The PDK used here is IHP SG13G2 with a modified .lib file: the timing, capacitance and power values were changed, while the .lef, .gds and wire RC files are unchanged. All results below are for the modified .lib, and differ from what the original PDK gives.

## config.mk

```make
export PLATFORM = ihp-sg13g2
export DESIGN_NAME = seq_detector_param
export DESIGN_NICKNAME = d
export VERILOG_FILES = /design/src/rtl/seq_detector_param_pkg.sv /design/src/rtl/seq_detector_param_sat_counter.sv /design/src/rtl/seq_detector_param.sv
export SDC_FILE = /design/constraint.sdc
export NUM_CORES = 1
export LEC_CHECK = 0
export ABC_AREA = 1
export BUFFER_PORTS_ARGS = -buffer_cell sg13g2_buf_4
export CAP_MARGIN = 20
export CORE_ASPECT_RATIO = 1.4
export CORE_MARGIN = 35
export CORE_UTILIZATION = 61
export DETAILED_ROUTE_END_ITERATION = 8
export LIB_FILES = /design/modified/sg13g2_stdcell_typ_1p20V_25C.lib
export PLACE_DENSITY = 0.86
export SKIP_LAST_GASP = 1
export SLEW_MARGIN = 30
export SYNTH_ARGS = -nofsm -noshare
export SYNTH_HDL_FRONTEND = slang
export SYNTH_SLANG_ARGS = --single-unit
```

## constraint.sdc

```tcl
create_clock -name clk -period 1.5 [get_ports clk]
set_input_delay 0.15 -clock clk [delete_from_list [all_inputs] [get_ports clk]]
set_output_delay 0.15 -clock clk [all_outputs]
set_load 0.1 [all_outputs]
```

## src/rtl/seq_detector_param_pkg.sv

```systemverilog
// seq_det_pkg: shared defaults, overlap-mode encoding and mask helper for seq_detector_param
package seq_det_pkg;
  localparam int DEFAULT_LEN = 5;
  localparam logic [7:0] DEFAULT_PAT = 8'b0001_0010;
  localparam logic OVL_ON = 1'b1;
  localparam logic OVL_OFF = 1'b0;
  localparam int MASK_W = 32;
  function automatic logic [MASK_W-1:0] len_mask(input logic [5:0] len);
    logic [MASK_W:0] m;
    m = ({{MASK_W{1'b0}}, 1'b1} << len) - {{MASK_W{1'b0}}, 1'b1};
    return m[MASK_W-1:0];
  endfunction
endpackage

```

## src/rtl/seq_detector_param_sat_counter.sv

```systemverilog
// sat_counter: saturating up-counter with synchronous clear that wins over increment
module sat_counter #(
  parameter int W = 8
) (
  input  logic         clk,
  input  logic         rst,
  input  logic         clr,
  input  logic         inc,
  output logic [W-1:0] q
);
  always_ff @(posedge clk or negedge rst) begin
    if (!rst) q <= '0;
    else if (clr) q <= '0;
    else if (inc && q != '1) q <= q + 1'b1;
  end
endmodule

```

## src/rtl/seq_detector_param.sv

```systemverilog
// seq_detector_param: run-time programmable serial pattern detector with Mealy match and saturating counter
module seq_detector_param #(
  parameter int MAX_LEN = 8,
  parameter int CNT_W = 8,
  parameter int DEFAULT_LEN = seq_det_pkg::DEFAULT_LEN,
  parameter logic [MAX_LEN-1:0] DEFAULT_PAT = MAX_LEN'(seq_det_pkg::DEFAULT_PAT),
  localparam int LW = $clog2(MAX_LEN + 1)
) (
  input  logic               clk,
  input  logic               rst,
  input  logic               en,
  input  logic               x,
  input  logic               cfg_load,
  input  logic [MAX_LEN-1:0] cfg_pattern,
  input  logic [LW-1:0]      cfg_len,
  input  logic               cfg_overlap,
  input  logic               cnt_clr,
  output logic               z,
  output logic               z_q,
  output logic [CNT_W-1:0]   match_cnt,
  output logic               cfg_err
);
  import seq_det_pkg::*;
  logic [MAX_LEN-1:0] pat, hist, mask, win;
  logic [LW-1:0] len, fill;
  logic ovl, legal;
  assign mask = MAX_LEN'(len_mask(6'(len)));
  assign win = {hist[MAX_LEN-2:0], x};
  assign legal = (cfg_len != '0) && (cfg_len <= LW'(MAX_LEN));
  // fill counts bits already in hist, so the current x supplies the last one
  assign z = en & ~cfg_load & (fill >= len - 1'b1) & ((win & mask) == (pat & mask));
  always_ff @(posedge clk or negedge rst) begin
    if (!rst) begin
      pat <= DEFAULT_PAT;
      len <= LW'(DEFAULT_LEN);
      ovl <= OVL_ON;
      hist <= '0;
      fill <= '0;
      z_q <= 1'b0;
      cfg_err <= 1'b0;
    end else begin
      z_q <= z;
      cfg_err <= cfg_load & ~legal;
      if (cfg_load) begin
        hist <= '0;
        fill <= '0;
        if (legal) begin
          pat <= cfg_pattern;
          len <= cfg_len;
          ovl <= cfg_overlap;
        end
      end else if (en) begin
        hist <= win;
        fill <= (z && ovl == OVL_OFF) ? '0 : (fill == LW'(MAX_LEN)) ? fill : fill + 1'b1;
      end
    end
  end
  sat_counter #(.W(CNT_W)) u_cnt (
    .clk(clk),
    .rst(rst),
    .clr(cnt_clr),
    .inc(z),
    .q(match_cnt)
  );
endmodule

```

## ihp-sg13g2_excerpts/config.mk

```make
# Excerpt of ihp-sg13g2/config.mk
# A value set with ?= is a default, which the design's own settings replace.
export DONT_USE_CELLS += \
sg13g2_lgcp_1 \
sg13g2_sighold \
sg13g2_slgcp_1 \
sg13g2_dfrbp_2
export IO_PLACER_V ?= Metal2
export IO_PLACER_H ?= Metal3
export MIN_ROUTING_LAYER    ?= Metal2
export MAX_ROUTING_LAYER    ?= Metal5
```

## ihp-sg13g2_excerpts/tech.lef

```lef
# Excerpt of ihp-sg13g2/lef/sg13g2_tech.lef
LAYER Metal1
  TYPE ROUTING ;
  DIRECTION HORIZONTAL ;
  PITCH 0.42 ;
  WIDTH 0.16 ;
END Metal1
LAYER Metal2
  TYPE ROUTING ;
  DIRECTION VERTICAL ;
  PITCH 0.48 ;
  WIDTH 0.20 ;
END Metal2
LAYER Metal3
  TYPE ROUTING ;
  DIRECTION HORIZONTAL ;
  PITCH 0.42 ;
  WIDTH 0.20 ;
END Metal3
LAYER Metal4
  TYPE ROUTING ;
  DIRECTION VERTICAL ;
  PITCH 0.48 ;
  WIDTH 0.20 ;
END Metal4
LAYER Metal5
  TYPE ROUTING ;
  DIRECTION HORIZONTAL ;
  PITCH 0.42 ;
  WIDTH 0.20 ;
END Metal5
# Excerpt of ihp-sg13g2/lef/sg13g2_stdcell.lef
SITE CoreSite
  CLASS CORE ;
  SIZE 0.48 BY 3.78 ;
END CoreSite
```

## ihp-sg13g2_excerpts/setRC.tcl

```tcl
# Excerpt of ihp-sg13g2/setRC.tcl
# kohm/um and pF/um, for estimates until the routed wires are extracted.
set_layer_rc -layer Metal2 -resistance 2.53519E-03 -capacitance 1.69121E-04
set_layer_rc -layer Metal3 -resistance 1.54329E-03 -capacitance 1.82832E-04
set_layer_rc -layer Metal4 -resistance 6.31424E-04 -capacitance 1.66454E-04
set_layer_rc -layer Metal5 -resistance 6.84051E-04 -capacitance 8.57431E-05
set_wire_rc -signal -resistance 2.07259E-03 -capacitance 1.73072E-04
set_wire_rc -clock -resistance 2.48603E-03 -capacitance 1.44812E-04
```

## ihp-sg13g2_excerpts/modified/cells.lib

```liberty
/* modified .lib (not the original values) */
/* An excerpt, not the whole library; the values are the modified ones that the flow read. Cells:
   for some kinds of gate, the type with the most instances after synthesis of run 1. Some cells of
   the worst setup path after layout of run 1 are included. Some of that path's arcs have their
   delay table, with only the index points near the path's slews and loads. Further tables are
   examples, with their first few index points only. Everything else is left out. */
/* /design/modified/sg13g2_stdcell_typ_1p20V_25C.lib (modified) */
library (sg13g2_stdcell_typ_1p20V_25C) {
  delay_model : table_lookup;
  capacitive_load_unit (1,pf);
  leakage_power_unit : "1pW";
  time_unit : "1ns";
  voltage_unit : "1V";
  input_threshold_pct_fall : 50;
  input_threshold_pct_rise : 50;
  nom_voltage : 1.2;
  output_threshold_pct_fall : 50;
  output_threshold_pct_rise : 50;
  slew_lower_threshold_pct_fall : 20;
  slew_lower_threshold_pct_rise : 20;
  slew_upper_threshold_pct_fall : 80;
  slew_upper_threshold_pct_rise : 80;
  power_lut_template (POWER_7x7ds1) {
    variable_1 : input_transition_time;
    variable_2 : total_output_net_capacitance;
  }
  lu_table_template (TIMING_DELAY_7x7ds1) {
    variable_1 : input_net_transition;
    variable_2 : total_output_net_capacitance;
  }
  power_lut_template (passive_POWER_7x1ds1) {
    variable_1 : input_transition_time;
  }
  cell (sg13g2_a21oi_1) {
    area : 9.072;
    cell_leakage_power : 176.295;
    pin (Y) {
      direction : "output";
      function : "!((A1*A2)+B1)";
      timing () {
        related_pin : "A1";
        timing_sense : negative_unate;
        timing_type : combinational;
        cell_rise (TIMING_DELAY_7x7ds1) {
          index_1 ("0.0186, 0.0966");
          index_2 ("0.001, 0.0234, 0.039");
          values ( \
            "0.0464411, 0.176916, 0.266049", \
            "0.0719213, 0.20905, 0.298603" \
          );
        }
      }
    }
    pin (A1) {
      direction : "input";
      capacitance : 0.00403865;
      rise_capacitance : 0.00400113;
      fall_capacitance : 0.00407617;
    }
    pin (A2) {
      direction : "input";
      capacitance : 0.00408632;
      rise_capacitance : 0.0041484;
      fall_capacitance : 0.00402423;
    }
    pin (B1) {
      direction : "input";
      capacitance : 0.00385691;
      rise_capacitance : 0.00395139;
      fall_capacitance : 0.00376244;
    }
  }
  cell (sg13g2_and2_2) {
    area : 10.8864;
    cell_leakage_power : 340.718;
    pin (X) {
      direction : "output";
      function : "(A*B)";
      timing () {
        related_pin : "A";
        timing_sense : positive_unate;
        timing_type : combinational;
        cell_rise (TIMING_DELAY_7x7ds1) {
          index_1 ("0.0186, 0.0966, 0.174");
          index_2 ("0.001, 0.0468");
          values ( \
            "0.0623813, 0.121529", \
            "0.0900159, 0.149804", \
            "0.109795, 0.17103" \
          );
        }
      }
    }
    pin (A) {
      direction : "input";
      capacitance : 0.00281789;
      rise_capacitance : 0.00282233;
      fall_capacitance : 0.00281344;
    }
    pin (B) {
      direction : "input";
      capacitance : 0.00283407;
      rise_capacitance : 0.00289867;
      fall_capacitance : 0.00276948;
    }
  }
  cell (sg13g2_buf_2) {
    area : 9.072;
    cell_leakage_power : 334.043;
    pin (X) {
      direction : "output";
      function : "A";
    }
    pin (A) {
      direction : "input";
      capacitance : 0.003536;
      rise_capacitance : 0.00359505;
      fall_capacitance : 0.00347695;
    }
  }
  cell (sg13g2_buf_4) {
    area : 14.5152;
    pin (X) {
      direction : "output";
      function : "A";
      timing () {
        related_pin : "A";
        timing_sense : positive_unate;
        timing_type : combinational;
        cell_rise (TIMING_DELAY_7x7ds1) {
          index_1 ("0.0186, 0.0966, 0.174");
          index_2 ("0.0936, 0.156, 0.2592");
          values ( \
            "0.161119, 0.209543, 0.28855", \
            "0.208289, 0.256462, 0.335636", \
            "0.243467, 0.291454, 0.370335" \
          );
        }
      }
    }
    pin (A) {
      direction : "input";
      capacitance : 0.0049979;
      rise_capacitance : 0.00520992;
      fall_capacitance : 0.0047859;
    }
  }
  cell (sg13g2_dfrbpq_1) {
    area : 48.9888;
    cell_leakage_power : 862.772;
    pin (Q) {
      direction : "output";
      function : "IQ";
      timing () {
        related_pin : "CLK";
        timing_sense : non_unate;
        timing_type : rising_edge;
        cell_rise (TIMING_DELAY_7x7ds1) {
          index_1 ("0.0186, 0.0966, 0.174");
          index_2 ("0.001, 0.0234, 0.039, 0.0648");
          values ( \
            "0.109418, 0.155089, 0.18541, 0.235719", \
            "0.135718, 0.181791, 0.212194, 0.262252", \
            "0.153686, 0.199675, 0.23007, 0.28012" \
          );
        }
      }
    }
    pin (CLK) {
      direction : "input";
      capacitance : 0.00252041;
      rise_capacitance : 0.00270211;
      fall_capacitance : 0.00230842;
      internal_power () {
        rise_power (passive_POWER_7x1ds1) {
          index_1 ("0.0186, 0.0966");
          values ( \
            "0.0186691, 0.0180162" \
          );
        }
      }
    }
    pin (D) {
      direction : "input";
      capacitance : 0.00129185;
      rise_capacitance : 0.00128267;
      fall_capacitance : 0.00130105;
    }
    pin (RESET_B) {
      direction : "input";
      capacitance : 0.00462886;
      rise_capacitance : 0.0046379;
      fall_capacitance : 0.00462133;
    }
    ff (IQ,IQN) {
      clear : "RESET_B'";
      clocked_on : "CLK";
      next_state : "D";
    }
  }
  cell (sg13g2_inv_1) {
    area : 5.4432;
    cell_leakage_power : 87.5744;
    pin (Y) {
      direction : "output";
      function : "!(A)";
    }
    pin (A) {
      direction : "input";
      capacitance : 0.00286745;
      rise_capacitance : 0.0029192;
      fall_capacitance : 0.00281571;
    }
  }
  cell (sg13g2_inv_4) {
    area : 10.8864;
    pin (Y) {
      direction : "output";
      function : "!(A)";
      timing () {
        related_pin : "A";
        timing_sense : negative_unate;
        timing_type : combinational;
        cell_fall (TIMING_DELAY_7x7ds1) {
          index_1 ("0.0966, 0.174");
          index_2 ("0.001, 0.0936");
          values ( \
            "0.0370971, 0.136505", \
            "0.0463233, 0.175887" \
          );
        }
      }
    }
    pin (A) {
      direction : "input";
      capacitance : 0.0112211;
      rise_capacitance : 0.0114223;
      fall_capacitance : 0.0110198;
    }
  }
  cell (sg13g2_mux2_1) {
    area : 18.144;
    cell_leakage_power : 342.411;
    pin (X) {
      direction : "output";
      function : "(!S*A0)+(S*A1)";
      timing () {
        related_pin : "A0";
        timing_sense : positive_unate;
        timing_type : combinational;
        cell_rise (TIMING_DELAY_7x7ds1) {
          index_1 ("0.0186, 0.0966");
          index_2 ("0.001, 0.0234");
          values ( \
            "0.06221, 0.117818", \
            "0.0901744, 0.146045" \
          );
        }
      }
    }
    pin (A0) {
      direction : "input";
      capacitance : 0.0030308;
      rise_capacitance : 0.00307708;
      fall_capacitance : 0.00298451;
    }
    pin (A1) {
      direction : "input";
      capacitance : 0.00314422;
      rise_capacitance : 0.00319032;
      fall_capacitance : 0.00309813;
    }
    pin (S) {
      direction : "input";
      capacitance : 0.00550484;
      rise_capacitance : 0.00555528;
      fall_capacitance : 0.00545439;
    }
  }
  cell (sg13g2_nand2_1) {
    area : 7.2576;
    cell_leakage_power : 124.306;
    pin (Y) {
      direction : "output";
      function : "!(A*B)";
      timing () {
        related_pin : "A";
        timing_sense : negative_unate;
        timing_type : combinational;
        cell_fall (TIMING_DELAY_7x7ds1) {
          index_1 ("0.0186, 0.0966");
          index_2 ("0.001, 0.0234, 0.039");
          values ( \
            "0.021406, 0.0881408, 0.133397", \
            "0.0375812, 0.117575, 0.163426" \
          );
        }
      }
      internal_power () {
        related_pin : "B";
        rise_power (POWER_7x7ds1) {
          index_1 ("0.0186, 0.0966, 0.174");
          index_2 ("0.001, 0.0234");
          values ( \
            "0.00281968, 0.00303295", \
            "0.00259917, 0.00283617", \
            "0.00276733, 0.00274703" \
          );
        }
      }
    }
    pin (A) {
      direction : "input";
      capacitance : 0.00386715;
      rise_capacitance : 0.00392304;
      fall_capacitance : 0.00381125;
    }
    pin (B) {
      direction : "input";
      capacitance : 0.00399068;
      rise_capacitance : 0.00414868;
      fall_capacitance : 0.00383267;
    }
  }
  cell (sg13g2_nor2_1) {
    area : 7.2576;
    cell_leakage_power : 172.481;
    pin (Y) {
      direction : "output";
      function : "!(A+B)";
    }
    pin (A) {
      direction : "input";
      capacitance : 0.00349678;
      rise_capacitance : 0.00346401;
      fall_capacitance : 0.00352956;
    }
    pin (B) {
      direction : "input";
      capacitance : 0.00335692;
      rise_capacitance : 0.00344169;
      fall_capacitance : 0.00327214;
    }
  }
  cell (sg13g2_nor2_2) {
    area : 10.8864;
    pin (Y) {
      direction : "output";
      function : "!(A+B)";
      timing () {
        related_pin : "B";
        timing_sense : negative_unate;
        timing_type : combinational;
        cell_rise (TIMING_DELAY_7x7ds1) {
          index_1 ("0.0186, 0.0966, 0.174");
          index_2 ("0.001, 0.0234, 0.039");
          values ( \
            "0.0251593, 0.0804469, 0.11743", \
            "0.0417838, 0.107926, 0.145739", \
            "0.0503383, 0.130907, 0.172064" \
          );
        }
      }
    }
    pin (A) {
      direction : "input";
      capacitance : 0.00667382;
      rise_capacitance : 0.00662124;
      fall_capacitance : 0.0067264;
    }
    pin (B) {
      direction : "input";
      capacitance : 0.00644497;
      rise_capacitance : 0.00661379;
      fall_capacitance : 0.00627614;
    }
  }
  cell (sg13g2_o21ai_1) {
    area : 9.072;
    cell_leakage_power : 186.161;
    pin (Y) {
      direction : "output";
      function : "!((A1+A2)*B1)";
      timing () {
        related_pin : "A1";
        timing_sense : negative_unate;
        timing_type : combinational;
        cell_rise (TIMING_DELAY_7x7ds1) {
          index_1 ("0.0186, 0.0966, 0.174");
          index_2 ("0.001, 0.0234");
          values ( \
            "0.0661731, 0.221391", \
            "0.0943948, 0.253472", \
            "0.112745, 0.280927" \
          );
        }
      }
      internal_power () {
        related_pin : "B1";
        rise_power (POWER_7x7ds1) {
          index_1 ("0.0186, 0.0966, 0.174");
          index_2 ("0.001, 0.0234");
          values ( \
            "0.00260647, 0.00339688", \
            "0.00237043, 0.00303362", \
            "0.00259863, 0.00281099" \
          );
        }
      }
    }
    pin (A1) {
      direction : "input";
      capacitance : 0.00370871;
      rise_capacitance : 0.0038106;
      fall_capacitance : 0.00360681;
    }
    pin (A2) {
      direction : "input";
      capacitance : 0.00367466;
      rise_capacitance : 0.00388029;
      fall_capacitance : 0.00346903;
    }
    pin (B1) {
      direction : "input";
      capacitance : 0.00353059;
      rise_capacitance : 0.00362958;
      fall_capacitance : 0.0034316;
    }
  }
  cell (sg13g2_or2_1) {
    area : 9.072;
    cell_leakage_power : 167.747;
    pin (X) {
      direction : "output";
      function : "(A+B)";
      timing () {
        related_pin : "A";
        timing_sense : positive_unate;
        timing_type : combinational;
        cell_rise (TIMING_DELAY_7x7ds1) {
          index_1 ("0.0186, 0.0966, 0.174");
          index_2 ("0.001, 0.0234, 0.039");
          values ( \
            "0.038893, 0.0844153, 0.114384", \
            "0.064536, 0.110419, 0.140425", \
            "0.0810729, 0.127556, 0.157533" \
          );
        }
      }
    }
    pin (A) {
      direction : "input";
      capacitance : 0.00286375;
      rise_capacitance : 0.00285279;
      fall_capacitance : 0.0028747;
    }
    pin (B) {
      direction : "input";
      capacitance : 0.00266466;
      rise_capacitance : 0.00272479;
      fall_capacitance : 0.00260451;
    }
  }
  cell (sg13g2_xnor2_1) {
    area : 14.5152;
    cell_leakage_power : 523.923;
    pin (Y) {
      direction : "output";
      function : "!(A^B)";
      timing () {
        related_pin : "A";
        timing_sense : non_unate;
        timing_type : combinational;
        cell_rise (TIMING_DELAY_7x7ds1) {
          index_1 ("0.0186, 0.0966, 0.174");
          index_2 ("0.001, 0.0234");
          values ( \
            "0.0641874, 0.21997", \
            "0.0966866, 0.257928", \
            "0.116876, 0.290713" \
          );
        }
      }
    }
    pin (A) {
      direction : "input";
      capacitance : 0.00668993;
      rise_capacitance : 0.00672943;
      fall_capacitance : 0.00665043;
    }
    pin (B) {
      direction : "input";
      capacitance : 0.00605509;
      rise_capacitance : 0.00608044;
      fall_capacitance : 0.00602974;
    }
  }
}
```

# results with the modified .lib
# --- Yosys cells after proc, flatten, opt, wreduce, memory -nomap -nowiden ---
# Cells that the tools add are included.
op_classes:
  n_addsub: 4
  n_lt_le_gt_ge: 2
  n_eq_ne: 4
  n_shift: 1
  muxes: 8
  bitwise_logic: 9
  reduce_logical: 8
ops:
  columns: ["cell", "n"]
  rows:
  - ["$and A8 B8 Y8", 2]
  - ["$mux W4", 4]
  - ["$mux W8", 2]
  - ["$mux W7", 2]
  - ["$add A8 B1 Y8 const B", 1]
  - ["$eq A8 B8 Y1", 1]
  - ["$ne A8 B8 Y1 const B", 1]
  - ["$shl A1 B4 Y8 const A", 1]
  - ["$sub A8 B1 Y8 const B", 1]
  - ["$add A4 B1 Y4 const B", 1]
  - ["$and A1 B1 Y1", 4]
  - ["$eq A4 B4 Y1 const B", 1]
  - ["$ge A4 B4 Y1", 1]
  - ["$le A4 B4 Y1 const B", 1]
  - ["$reduce_and A2 Y1", 2]
  - ["$reduce_bool A2 Y1", 2]
  - ["$reduce_bool A4 Y1", 1]
  - ["$sub A4 B1 Y4 const B", 1]
  - ["$logic_and A1 B1 Y1", 3]
  - ["$ne A3 B3 Y1 const B", 1]
  - ["$not A1 Y1", 3]
word_totals:
  register_bits: 34
  inputBits: 19
  output_inout_bits: 11
  word_cells: 44

# --- Longest topological paths before layout ---
# Gate-level depths: netlist of run 1.
logic_depth:
  depth_word: 9
  ltp_mapped: 15
  depth_no_buf: 15

# --- Modules after synthesis ---
# From an unflattened synthesis of run 1, not the netlist that was laid out.
unflattened:
  cells_unflattened: 243
  area_unflattened_um2: 3440.1
modules_own_cells:
  columns: ["module", "n_inst", "cells_each", "area_each_um2", "seq_area_each_um2"]
  rows:
  - ["seq_detector_param", 1, 183, 2616.4, 1273.7]
  - ["sat_counter", 1, 60, 823.7, 391.9]

# --- Worst setup path after synthesis of run 1 ---
# Ideal clock, no wire load.
synth_timing:
  path_type: "reg-to-reg"
  startpoint: "register u_cnt.q[0]"
  endpoint: "register u_cnt.q[0]"
  setup_time_ns: 0.080
  t_arrival_ns: 1.043
  required_time_ns: 1.420
  path_slack_ns: 0.377
  stages_incl_launch_ff: 13
  path_buffers: 0
  period_less_slack_ns: 1.123
  cell_sequence: "dfrbpq_1 > nand2_2 > inv_2 > nand3_1 > nor2b_2 > nand2_2 > nor2_2 > nand2_2 > nand2_2 > nand2_2 > inv_4 > nand2_1 > nand2b_2"
synth_between:
  elab_chain_cells: 3
  word_cells_on_any_way: 6
  cone_classes: "add/sub: 1; eq/ne: 1; mux: 2; reduce/logical: 2"
synth_rtl:
  columns: ["element", "line", "source"]
  rows:
  - ["from (decl)", "seq_detector_param_sat_counter.sv:9", "output logic [W-1:0] q"]
  - ["from (signal assigned)", "seq_detector_param_sat_counter.sv:14", "else if (inc && q != '1) q <= q + 1'b1;"]
  - ["$add A8 B1 Y8 / $ne A8 B8 Y1 (equally long branches)", "seq_detector_param_sat_counter.sv:14", null]
  - ["$mux W8 / $logic_and A1 B1 Y1 (equally long branches)", "seq_detector_param_sat_counter.sv:14", null]
  - ["$mux W8 / $reduce_bool A2 Y1 (equally long branches)", null, null]
# Several ways; a longest one is shown, not always the timed one. The select of a mux whose other input is x is not followed.
# A chain may end at the register's enable or synchronous reset.

# --- Worst setup path after layout of run 1 ---
layout_timing:
  startpoint: "register len[2]"
  endpoint: "output port z"
layout_between:
  elab_chain_cells: 5
  word_cells_on_any_way: 9
  cone_classes: "add/sub: 2; order compare: 1; eq/ne: 1; shift: 1; bitwise: 4"
layout_rtl:
  columns: ["element", "line", "source"]
  rows:
  - ["from (decl)", "seq_detector_param.sv:25", "logic [LW-1:0] len, fill;"]
  - ["from (signal assigned)", "seq_detector_param.sv:35", "len <= LW'(DEFAULT_LEN);"]
  - ["from (signal assigned)", "seq_detector_param.sv:49", "len <= cfg_len;"]
  - ["$shl A1 B4 Y8", "seq_detector_param_pkg.sv:10", "m = ({{MASK_W{1'b0}}, 1'b1} << len) - {{MASK_W{1'b0}}, 1'b1};"]
  - ["$sub A8 B1 Y8", "seq_detector_param_pkg.sv:10", null]
  - ["$and A8 B8 Y8", "seq_detector_param.sv:31", "assign z = en & ~cfg_load & (fill >= len - 1'b1) & ((win & mask) == (pat & mask));"]
  - ["$eq A8 B8 Y1", "seq_detector_param.sv:31", null]
  - ["$and A1 B1 Y1 (*)", "seq_detector_param.sv:31", null]
  - ["to (decl)", "seq_detector_param.sv:18", "output logic z,"]
# Every way passes the cells marked *; elsewhere a longest branch is shown, timed or not.

# --- Use of the excerpt's cells after synthesis of run 1 ---
synth_cell_usage:
  columns: ["lib_cell", "n", "area_um2"]
  rows:
  - ["nand2_1", 78, 566.1]
  - ["dfrbpq_1", 34, 1665.6]
  - ["inv_1", 21, 114.3]
  - ["nor2_1", 16, 116.1]
  - ["o21ai_1", 15, 136.1]
  - ["nor2_2", 6, 65.3]
  - ["mux2_1", 5, 90.7]
  - ["a21oi_1", 5, 45.4]
  - ["xnor2_1", 3, 43.5]
  - ["inv_4", 2, 21.8]
  - ["buf_2", 2, 18.1]
  - ["and2_2", 1, 10.9]
  - ["or2_1", 1, 9.1]
  - ["other types (12)", 49, 475.4]
  - ["all cells", 238, 3378.4]

# --- Worst setup path after layout of run 1, arc by arc ---
# Loads are pin plus wire capacitance. Wire resistance can move a delay away from a plain table lookup.
layout_path_start:
  path_type: "reg-to-output"
  launch_clock_arrival_ns: 0.2594
layout_path_arcs:
  columns: ["lib_cell", "pins", "edges", "wire_delay_in_ns", "input_slew_ns", "output_load_pF", "arc_delay_ns"]
  rows:
  - ["dfrbpq_1", "CLK->Q", "rise->rise", 0.0000, 0.0426, 0.0343, 0.1844]
  - ["inv_4", "A->Y", "rise->fall", 0.0003, 0.1011, 0.0126, 0.0502]
  - ["nor2_2", "B->Y", "fall->rise", 0.0002, 0.0332, 0.0228, 0.0841]
  - ["nand2_1", "B->Y", "rise->fall", 0.0002, 0.0893, 0.0044, 0.0520]
  - ["nand2_1", "A->Y", "fall->rise", 0.0000, 0.0316, 0.0044, 0.0258]
  - ["nand2_1", "A->Y", "rise->fall", 0.0000, 0.0237, 0.0125, 0.0570]
  - ["nor2_2", "B->Y", "fall->rise", 0.0002, 0.0571, 0.0057, 0.0460]
  - ["nand2_1", "B->Y", "rise->fall", 0.0001, 0.0382, 0.0069, 0.0473]
  - ["nor2_2", "B->Y", "fall->rise", 0.0000, 0.0364, 0.0086, 0.0486]
  - ["and2_2", "A->X", "rise->rise", 0.0000, 0.0440, 0.0248, 0.1021]
  - ["buf_4", "A->X", "rise->rise", 0.0003, 0.0503, 0.1053, 0.1876]
layout_capture:
  t_arrival_ns: 1.1487
  required_time_ns: 1.3500
  path_slack_ns: 0.2013

# results with the modified .lib
==> flow_summary.ini, run 1 <==
[outcome]
status = complete, no violations

[logic_synthesis]
netlist.area_leader.share = 0.493
syn_inst = 238
synthTopCellsByArea = dfrbpq_1, nand2_1, nand3_1
ys.flop_type = dfrbpq_1
synth_common_cells = nand2_1, dfrbpq_1, inv_1
synth_most_common_cell = nand2_1
yosysTopAreaCell = dfrbpq_1
ys_seq_area_frac = 0.493
synth_cell_type_count = 25
synth_nets = 257
ys_ff_latch = 34
syn-cell-area_mm2 = 0.00338
yosysWarnings = 1
synth_area_per_cell_um2 = 14.2

[clocking]
clk_pin_slew_ps = 40
numClockSinks = 34
htreeDepth = 3
hold_buffers = 0
cts_resized = 0
clockRootBuffer = buf_4
worstSkewPairLatency_ps = 260
cts_buffers = 9
clock_path_buffers = 2
cts_tree = built
cts_setup_buffers = 0

[die]
dieHeight_um = 158
n_tap_cell = 0
floorplan.initialDensity = 0.651
die_w_um = 133
row_count = 22
ioPinCount = 30
core_mm2 = 0.00519
dieArea_mm2 = 0.0210

[sta]
skew_ps = 2.98
rsz0062_at_grt = no
finalSetupTns_ps = 0
worst_pin_slew_ps = 237
hold_violations = 0
drv_fanout = 0
period_share = 0.866
period_needed_ps = 1300
slew_headroom = 0.905
max_clock_freq_mhz = 770
setup_viol = 0
slew_violations = 0
hold_slack_ps = 31.9

[final_layout]
drive_above_1_share = 0.205
regArea_mm2 = 0.00167
layoutNonFillerInstCount = 288
fin_nets = 303
antennaDiodeCount = 0
nFillCells = 246
syn2layout_area_growth_pct = 18.5
multi_input_comb_area_mm2 = 0.00153

[pwr]
p_per_area_mw_per_mm2 = 756
ir_drop_v = 0.0151
leakagePower_nw = 145

[routing]
wl_mm = 6.14
dr.pass1.iters = 4
num_vias = 1583
drtIter0Drc = 147
drc = 0
viasPerCell = 5.50
final_antenna_net_count = 0
wire_per_inst_um = 21.3

[placement]
hpwl_mm = 4.92
dp.cells = 273
portBuffers = 29
place_congestion = 0.505

[global_route]
top_usage_layer = Metal2
use_metal3 = 0.0585
grt_max_degree = 9
first_global_vias = 1547
grt-ovfl-total = 0
grt_pass1_wl_mm = 9.61
antenna_found_initial = 0
use_metal2 = 0.113
use_metal4 = 0
track_usage = 0.0413

[setup_path]
crit_path_cell_trace = inv_4 > nor2_2 > nand2_1 > nand2_1 > nand2_1 > nor2_2 > nand2_1 > nor2_2 > and2_2 > buf_4
crit_required_ps = 1350
crit_top_cell = nand2_1
cp-start-kind = flip-flop
path_max_fanout = 5
timing_worst_setup_path_type = reg -> out
cp_slowest_cell = buf_4
slowest_delay_ps = 190
critPathBufInv = 2
crit_path_end_kind = output port
worst_path_dominant_cell_family = simple AND/OR/NAND/NOR gates
critPathArrivalTime_ps = 1150

[run]
maxCapViolations = 0

[worst_hold_path]
hold_class = in -> reg
==> per-layer routing <==
| layer | wire [um] | vias up |
|---|---|---|
| Metal1 | - | 880 |
| Metal2 | 3430 | 665 |
| Metal3 | 2500 | 38 |
| Metal4 | 215 | 0 |
| Metal5 | 0 | - |
==> state kept, by name, summed over array words and instances (netlist names) <==
name	flops
hist	7
z_q	1
fill	4
u_cnt.q	8
len	4
ovl	1
cfg_err	1
pat	8
==> worst register-to-register path, stage by stage, from the launching register on <==
cell and delay [ps]:
dfrbpq_1 180, nand2_2 60, inv_2 60, nand3_1 110, nor2b_2 80, nand2_2 60, nor2_2 80, nand2_2 50
nand2_2 50, nand2_2 90, inv_4 60, nand2_1 40, nand2_1 30
==> metrics by stage <==
step	area, um^2	util	setup WS [ps]	power, mW
after detailed placement	3840	0.740	421	2.58
after global placement	3840	0.740	438	2.57
after CTS	4000	0.771	174	3.04
final	4000	0.771	201	3.03
after floorplan	3380	-	377	2.49
after global routing	4000	0.771	93.3	3.10
==> placed cells by master (no fill, tap or decap), drive strengths merged <==
cell type,count
nand2,85
buf,47
dfrbpq,34
inv,32
nor2,22
nand3,15
o21ai,15
nand2b,11
a21oi,5
mux2,5
nor2b,5
nand3b,3
xnor2,3
nor3,2
or2,1
and2,1
nor4,1
a21o,1
==> final cells by class <==
type	count	share of cell area
clock buffers	9	0.0326
clock inverters	6	0.00816
inverters	26	0.0394
multi-input cells	175	0.382
flip-flops and latches	34	0.416
repair buffers	38	0.121
==> where the power goes <==
group	switching [mW]	internal, mW	total, mW
registers	0.0493	2.21	2.26
logic	0.143	0.153	0.297
clock network	0.218	0.256	0.474
total	0.411	2.62	3.03
==> logic make-up after synthesis <==
kind of cell    share of synthesized area
flops                               0.493
buf+inv                            0.0542
xor+xnor                           0.0129
simple gates                        0.356
mux                                0.0269
compound gates                     0.0575
==> path summary, 6_finish.rpt <==
path,startpoint,to,slack [ps],cells past startpoint
max reg2reg,u_cnt.q[0]$_DFFE_PN0P_,u_cnt.q[2]$_DFFE_PN0P_,470,12
min,cfg_pattern[4],pat[4]$_DFFE_PN1P_,30,2
min in group asynchronous,rst,fill[0]$_DFFE_PN0P_,80,1
min reg2reg,ovl$_DFFE_PN1P_,ovl$_DFFE_PN1P_,220,2
max in group asynchronous,rst,pat[4]$_DFFE_PN1P_,970,3
max,len[2]$_DFFE_PN1P_,z,200,10
(Power assumes the default switching activity.)
==> run 2, diff against run 1 <==
==> constraint.sdc (replaced) <==
create_clock -name clk -period 1.5 [get_ports clk]
set_input_delay 0.375 -clock clk [delete_from_list [all_inputs] [get_ports clk]]
set_output_delay 0.375 -clock clk [all_outputs]
set_load 0.1 [all_outputs]
# results with the modified .lib
==> run 2 against run 1 <==
Largest cell class unchanged. Sequential power about the same. Hold slack improved by 190 ps. Non-clock buffer count increased by 7.
==> flow_summary.ini, run 2 (synthesized netlist as in run 1, its figures left out) <==
[run]
maxCapViolations = 0

[sta]
slew_headroom = 0.918
drv_fanout = 0
skew_ps = 4.34
hold_violations = 0
period_share = 0.951
hold_slack_ps = 222
period_needed_ps = 1430
max_clock_freq_mhz = 701
fin_ws_ps = 73.1
slew_violations = 0
worst_pin_slew_ps = 206
setup_viol = 0

[clocking]
cts_tree = built
clk_pin_slew_ps = 40
clock_path_buffers = 2
worstSkewPairLatency_ps = 260
clockRootBuffer = buf_4
htreeDepth = 3
numClockSinks = 34
cts_buffers = 9

[die]
die_w_um = 133
core_mm2 = 0.00519
n_tap_cell = 0
dieHeight_um = 158
row_count = 22
dieArea_mm2 = 0.0210
floorplan.initialDensity = 0.651
ioPinCount = 30

[pwr]
p_sw_frac = 0.137
p_int_mw = 2.63
p_sw_mw = 0.416
ir_drop_v = 0.00462
power_frac_seq = 0.743
p_per_area_mw_per_mm2 = 743
leakagePower_nw = 143
power_frac_comb = 0.102
p_clk_frac = 0.155

[setup_path]
critPathArrivalTime_ps = 1050
crit_required_ps = 1120
cp-start-kind = flip-flop
r2r-start = len[0]$_DFFE_PN1P_
crit_path_end_kind = output port
setup.worst_path.start = len[0]$_DFFE_PN1P_
timing_worst_setup_path_type = reg -> out
path_max_fanout = 4

[placement]
hpwl_mm = 4.99
place_congestion = 0.499
portBuffers = 29
dp_slack_ps = 61.6

[final_layout]
regArea_mm2 = 0.00167
syn2layout_area_growth_pct = 21.1
nFillCells = 232
final_util = 0.788
top_regs = pat x8, u_cnt.q x8, hist x7
multi_input_comb_area_mm2 = 0.00153
fin_nets = 310
final_common_cell = nand2_1
drive_above_1_share = 0.210
final_cell_mix = nand2_1, buf_4, dfrbpq_1
antennaDiodeCount = 0

[routing]
num_vias = 1650
wl_mm = 6.43
wire_per_inst_um = 21.8
final_antenna_net_count = 0
drc = 0
dr.pass1.iters = 4
drtIter0Drc = 97
viasPerCell = 5.59

[global_route]
track_usage = 0.0428
grt_max_degree = 9
grt_pass1_wl_mm = 9.91
grt-ovfl-total = 0
first_global_vias = 1568
antenna_found_initial = 0

[worst_hold_path]
hold_class = reg -> reg
min-delay-start = hist[1]$_DFFE_PN0P_

[outcome]
status = complete, no violations
## run 2: changes by cell type in the layout (fill, tap and decap cells not counted), sizes merged
cell	before	now
buf	47	54
## run 2: what timing repair did
action | CTS | global route
setup buffers | 0 | 6
pin swaps | 0 | 1
endpoints found under the setup margin | 1 | 1
gates resized for setup | 1 | 4
hold buffers | 0 | 0
## run 2: power by group through the flow
| stage | Clock (mW) | Sequential (mW) | Combinational [mW] |
|---|---|---|---|
| after floorplan | 0 | 2.28 | 0.213 |
| after global placement | 0 | 2.28 | 0.292 |
| after detailed placement | 0 | 2.28 | 0.298 |
| after CTS | 0.484 | 2.26 | 0.299 |
| after global routing | 0.516 | 2.26 | 0.338 |
| final | 0.471 | 2.26 | 0.311 |
## run 2: worst paths after layout
kind	end	slack [ps]	depth (start not counted)
max in group asynchronous	hist[5]$_DFFE_PN0P_	940	2
setup / recovery	z	70	9
hold reg to reg	hist[2]$_DFFE_PN0P_	220	2
setup reg to reg	u_cnt.q[0]$_DFFE_PN0P_	280	15
min in group asynchronous	fill[1]$_DFFE_PN0P_	300	1
hold / removal	hist[2]$_DFFE_PN0P_	220	2
## run 2: critical path: stages (launching register included)
cell and delay [ps]:
dfrbpq_1 160, inv_2 50, nor2_2 80, nand2_1 90, nand2_1 60, nand2_1 40
nand2_1 30, nand3_1 70, and2_2 110, buf_16 110
## run 2: layout make-up
type	instances	area share
Sequential cell	34	0.408
Multi-Input combinational cell	175	0.375
Timing Repair Buffer	45	0.139
Inverter	26	0.0386
Clock buffer	9	0.0319
Clock inverter	6	0.00798
## run 2: stage by stage
stage | area (um^2) | cells | power (mW) | TNS [ps]
after floorplan | 3380 | 238 | 2.49 | 0
after global placement | 3850 | 274 | 2.57 | 0
after detailed placement | 3850 | 274 | 2.58 | 0
after CTS | 4020 | 289 | 3.04 | 0
after global routing | 4090 | 295 | 3.12 | -28.2
final | 4090 | 295 | 3.04 | 0
## run 2: per-layer routing
metal	wire length, um	track usage	up-vias
Metal5	5	0	-
Metal4	375	0	2
Metal3	2600	0.0632	66
Metal2	3450	0.114	696
Metal1	-	-	886
==> run 3, diff against run 2 <==
--- a/config.mk
+++ b/config.mk
@@ -18,4 +18,5 @@
 export SLEW_MARGIN = 30
 export SYNTH_ARGS = -nofsm -noshare
 export SYNTH_HDL_FRONTEND = slang
+export SYNTH_HIERARCHICAL = 1
 export SYNTH_SLANG_ARGS = --single-unit
# results with the modified .lib
==> run 3 against run 2 <==
Total power grew 0.47%. Register-to-register slack gained 70 ps. Worst setup slack gained 14 ps. Sequential power is essentially flat. Non-clock buffer count shrank 5. Utilization shrank 1.3 points. Clock power is essentially flat. Maximum frequency grew 1.0%. Area after synthesis grew 1.8%. Hold slack gained 1.7 ps. Via count shrank 2.7%. Clock skew grew 1.2 ps. Critical endpoint unchanged. Largest power group unchanged.
==> flow_summary.ini, run 3 <==
[outcome]
status = complete, no violations

[sta]
skew_ps = 5.58
hold_violations = 0
fin_ws_ps = 87.5
slew_headroom = 0.910
period_needed_ps = 1410
finalSetupTns_ps = 0
setup_viol = 0
period_share = 0.942
slew_violations = 0
hold_slack_ps = 224
rsz0062_at_grt = no
worst_pin_slew_ps = 225
max_clock_freq_mhz = 708
drv_fanout = 0

[setup_path]
crit_required_ps = 1120
critPathArrivalTime_ps = 1040
cp-start-kind = flip-flop
crit_path_end_kind = output port
path_max_fanout = 5
timing_worst_setup_path_type = reg -> out
r2r_slack_ps = 350

[die]
core_mm2 = 0.00527
die_w_um = 133
ioPinCount = 30
row_count = 22
dieHeight_um = 159
floorplan.initialDensity = 0.653
n_tap_cell = 0
dieArea_mm2 = 0.0212

[logic_synthesis]
synth_nets = 262
ys_seq_area_frac = 0.484
netlist.area_leader.share = 0.484
synthTopCellsByArea = dfrbpq_1, nand2_1, nand3_1
synth_comb_area_leader = simple AND/OR/NAND/NOR gates
synth_area_per_cell_um2 = 14.2
synth_most_common_cell = nand2_1
syn-cell-area_mm2 = 0.00344
ys.flop_type = dfrbpq_1
synth_cell_type_count = 28
synthXorXnorAreaFrac = 0.0169
ys_ff_latch = 34
synth_common_cells = nand2_1, dfrbpq_1, inv_1
yosys.area_share.simple = 0.373
synth_compound_area_frac = 0.0448
syn_inst = 243
yosysTopAreaCell = dfrbpq_1
yosysWarnings = 4
synthMuxAreaShare = 0.0264

[final_layout]
drive_above_1_share = 0.211
final_common_cell = nand2_1
final_cell_mix = nand2_1, buf_4, dfrbpq_1
fin_nets = 309
layoutNonFillerInstCount = 294
antennaDiodeCount = 0
syn2layout_area_growth_pct = 18.8
top_regs = pat x8, u_cnt/q x8, hist x7

[pwr]
power_frac_seq = 0.740
ir_drop_v = 0.00955
power_mw = 3.06
p_sw_frac = 0.136
power_frac_comb = 0.106
p_sw_mw = 0.417
leakagePower_nw = 148
p_per_area_mw_per_mm2 = 748
p_int_mw = 2.64
p_clk_frac = 0.153

[routing]
wl_metal4_um = 157
wl_metal2_mm = 3.55
num_vias = 1606
wl_mm = 6.17
wire_per_inst_um = 21.0
wl_metal3_mm = 2.47
drc = 0
viasPerCell = 5.46
drtIter0Drc = 109
final_antenna_net_count = 0
dr.pass1.iters = 4

[clocking]
clock_path_buffers = 2
worstSkewPairLatency_ps = 260
cts_buffers = 9
clockRootBuffer = buf_4
hold_buffers = 0
cts_tree = built
numClockSinks = 34
htreeDepth = 3
clk_pin_slew_ps = 40

[run]
maxCapViolations = 0

[placement]
hpwl_mm = 4.99
portBuffers = 29
dp_slack_ps = 85.5
place_congestion = 0.492
dp.cells = 279

[global_route]
antenna_found_initial = 0
first_global_vias = 1561
grt_pass1_wl_mm = 9.76
track_usage = 0.0408
grt_max_degree = 9
grt-ovfl-total = 0

[worst_hold_path]
hold_class = reg -> reg
## run 3: changes by cell type in the layout (fill, tap and decap cells not counted), sizes merged, moves of 3 or more
cell,before,now
buf,54,49
nand4,0,3
nor2,22,18
nand3,15,20
## run 3: cell families after synthesis
logic type,after synthesis
buffers and inverters,29
DFF,34
and+or+nand+nor,154
muxes,5
AOI/OAI and AO/OA,17
xor gates and xnor gates,4
## run 3: routing by layer
layer   track usage  share of wire  up-vias
Metal1            -              -      893
Metal4            0          0.025        0
Metal2        0.108           0.57      681
Metal3       0.0595           0.40       32
Metal5            0              0        -
## run 3: metrics by stage
stage / instance area (um^2) / utilization
after global routing: 4090 / 0.776
after global placement: 3910 / 0.742
after detailed placement: 3910 / 0.742
final: 4090 / 0.776
after floorplan: 3440 / -
after CTS: 4080 / 0.775
## run 3: repair_timing
action                     in CTS  in global routing
setup buffers                   0                  0
gates resized for setup         1                  2
cloned                          0                  0
setup endpoints to repair       1                  1
## run 3: critical path, stage by stage, from the launching register on
cell,delay (ps)
dfrbpq_1,160
inv_2,50
nand2_1,50
nand2_1,60
nand2_1,40
nand2_1,30
nand2_1,40
nand2b_2,70
nor2_2,50
and2_1,90
buf_8,130
## run 3: area by class of cell
| class | instances | area [um^2] |
|---|---|---|
| Fill cell | 239 | 1180 |
| Multi-Input combinational cell | 180 | 1590 |
| Timing Repair Buffer | 40 | 519 |
| Inverter | 25 | 151 |
| Sequential cell | 34 | 1670 |
| Clock buffer | 9 | 131 |
| Clock inverter | 6 | 32.7 |
## run 3: worst paths after layout
check	depth (start not counted)	from	to
worst min-delay path	2	hist[0]$_DFFE_PN0P_	hist[1]$_DFFE_PN0P_
min in group asynchronous	1	rst	pat[0]$_DFFE_PN0P_
max in group asynchronous	2	rst	hist[3]$_DFFE_PN0P_
worst min register to register	2	hist[0]$_DFFE_PN0P_	hist[1]$_DFFE_PN0P_
worst max register to register	14	len[1]$_DFFE_PN0P_	u_cnt/q[6]$_DFFE_PN0P_
worst max-delay path	10	len[1]$_DFFE_PN0P_	z
## run 3: power groups by stage
stage | combinational (mW) | sequential [mW] | clock (mW)
global route | 0.353 | 2.27 | 0.511
floorplan | 0.236 | 2.28 | 0
global placement | 0.316 | 2.28 | 0
CTS | 0.326 | 2.26 | 0.482
finish | 0.325 | 2.26 | 0.468
detailed placement | 0.323 | 2.28 | 0
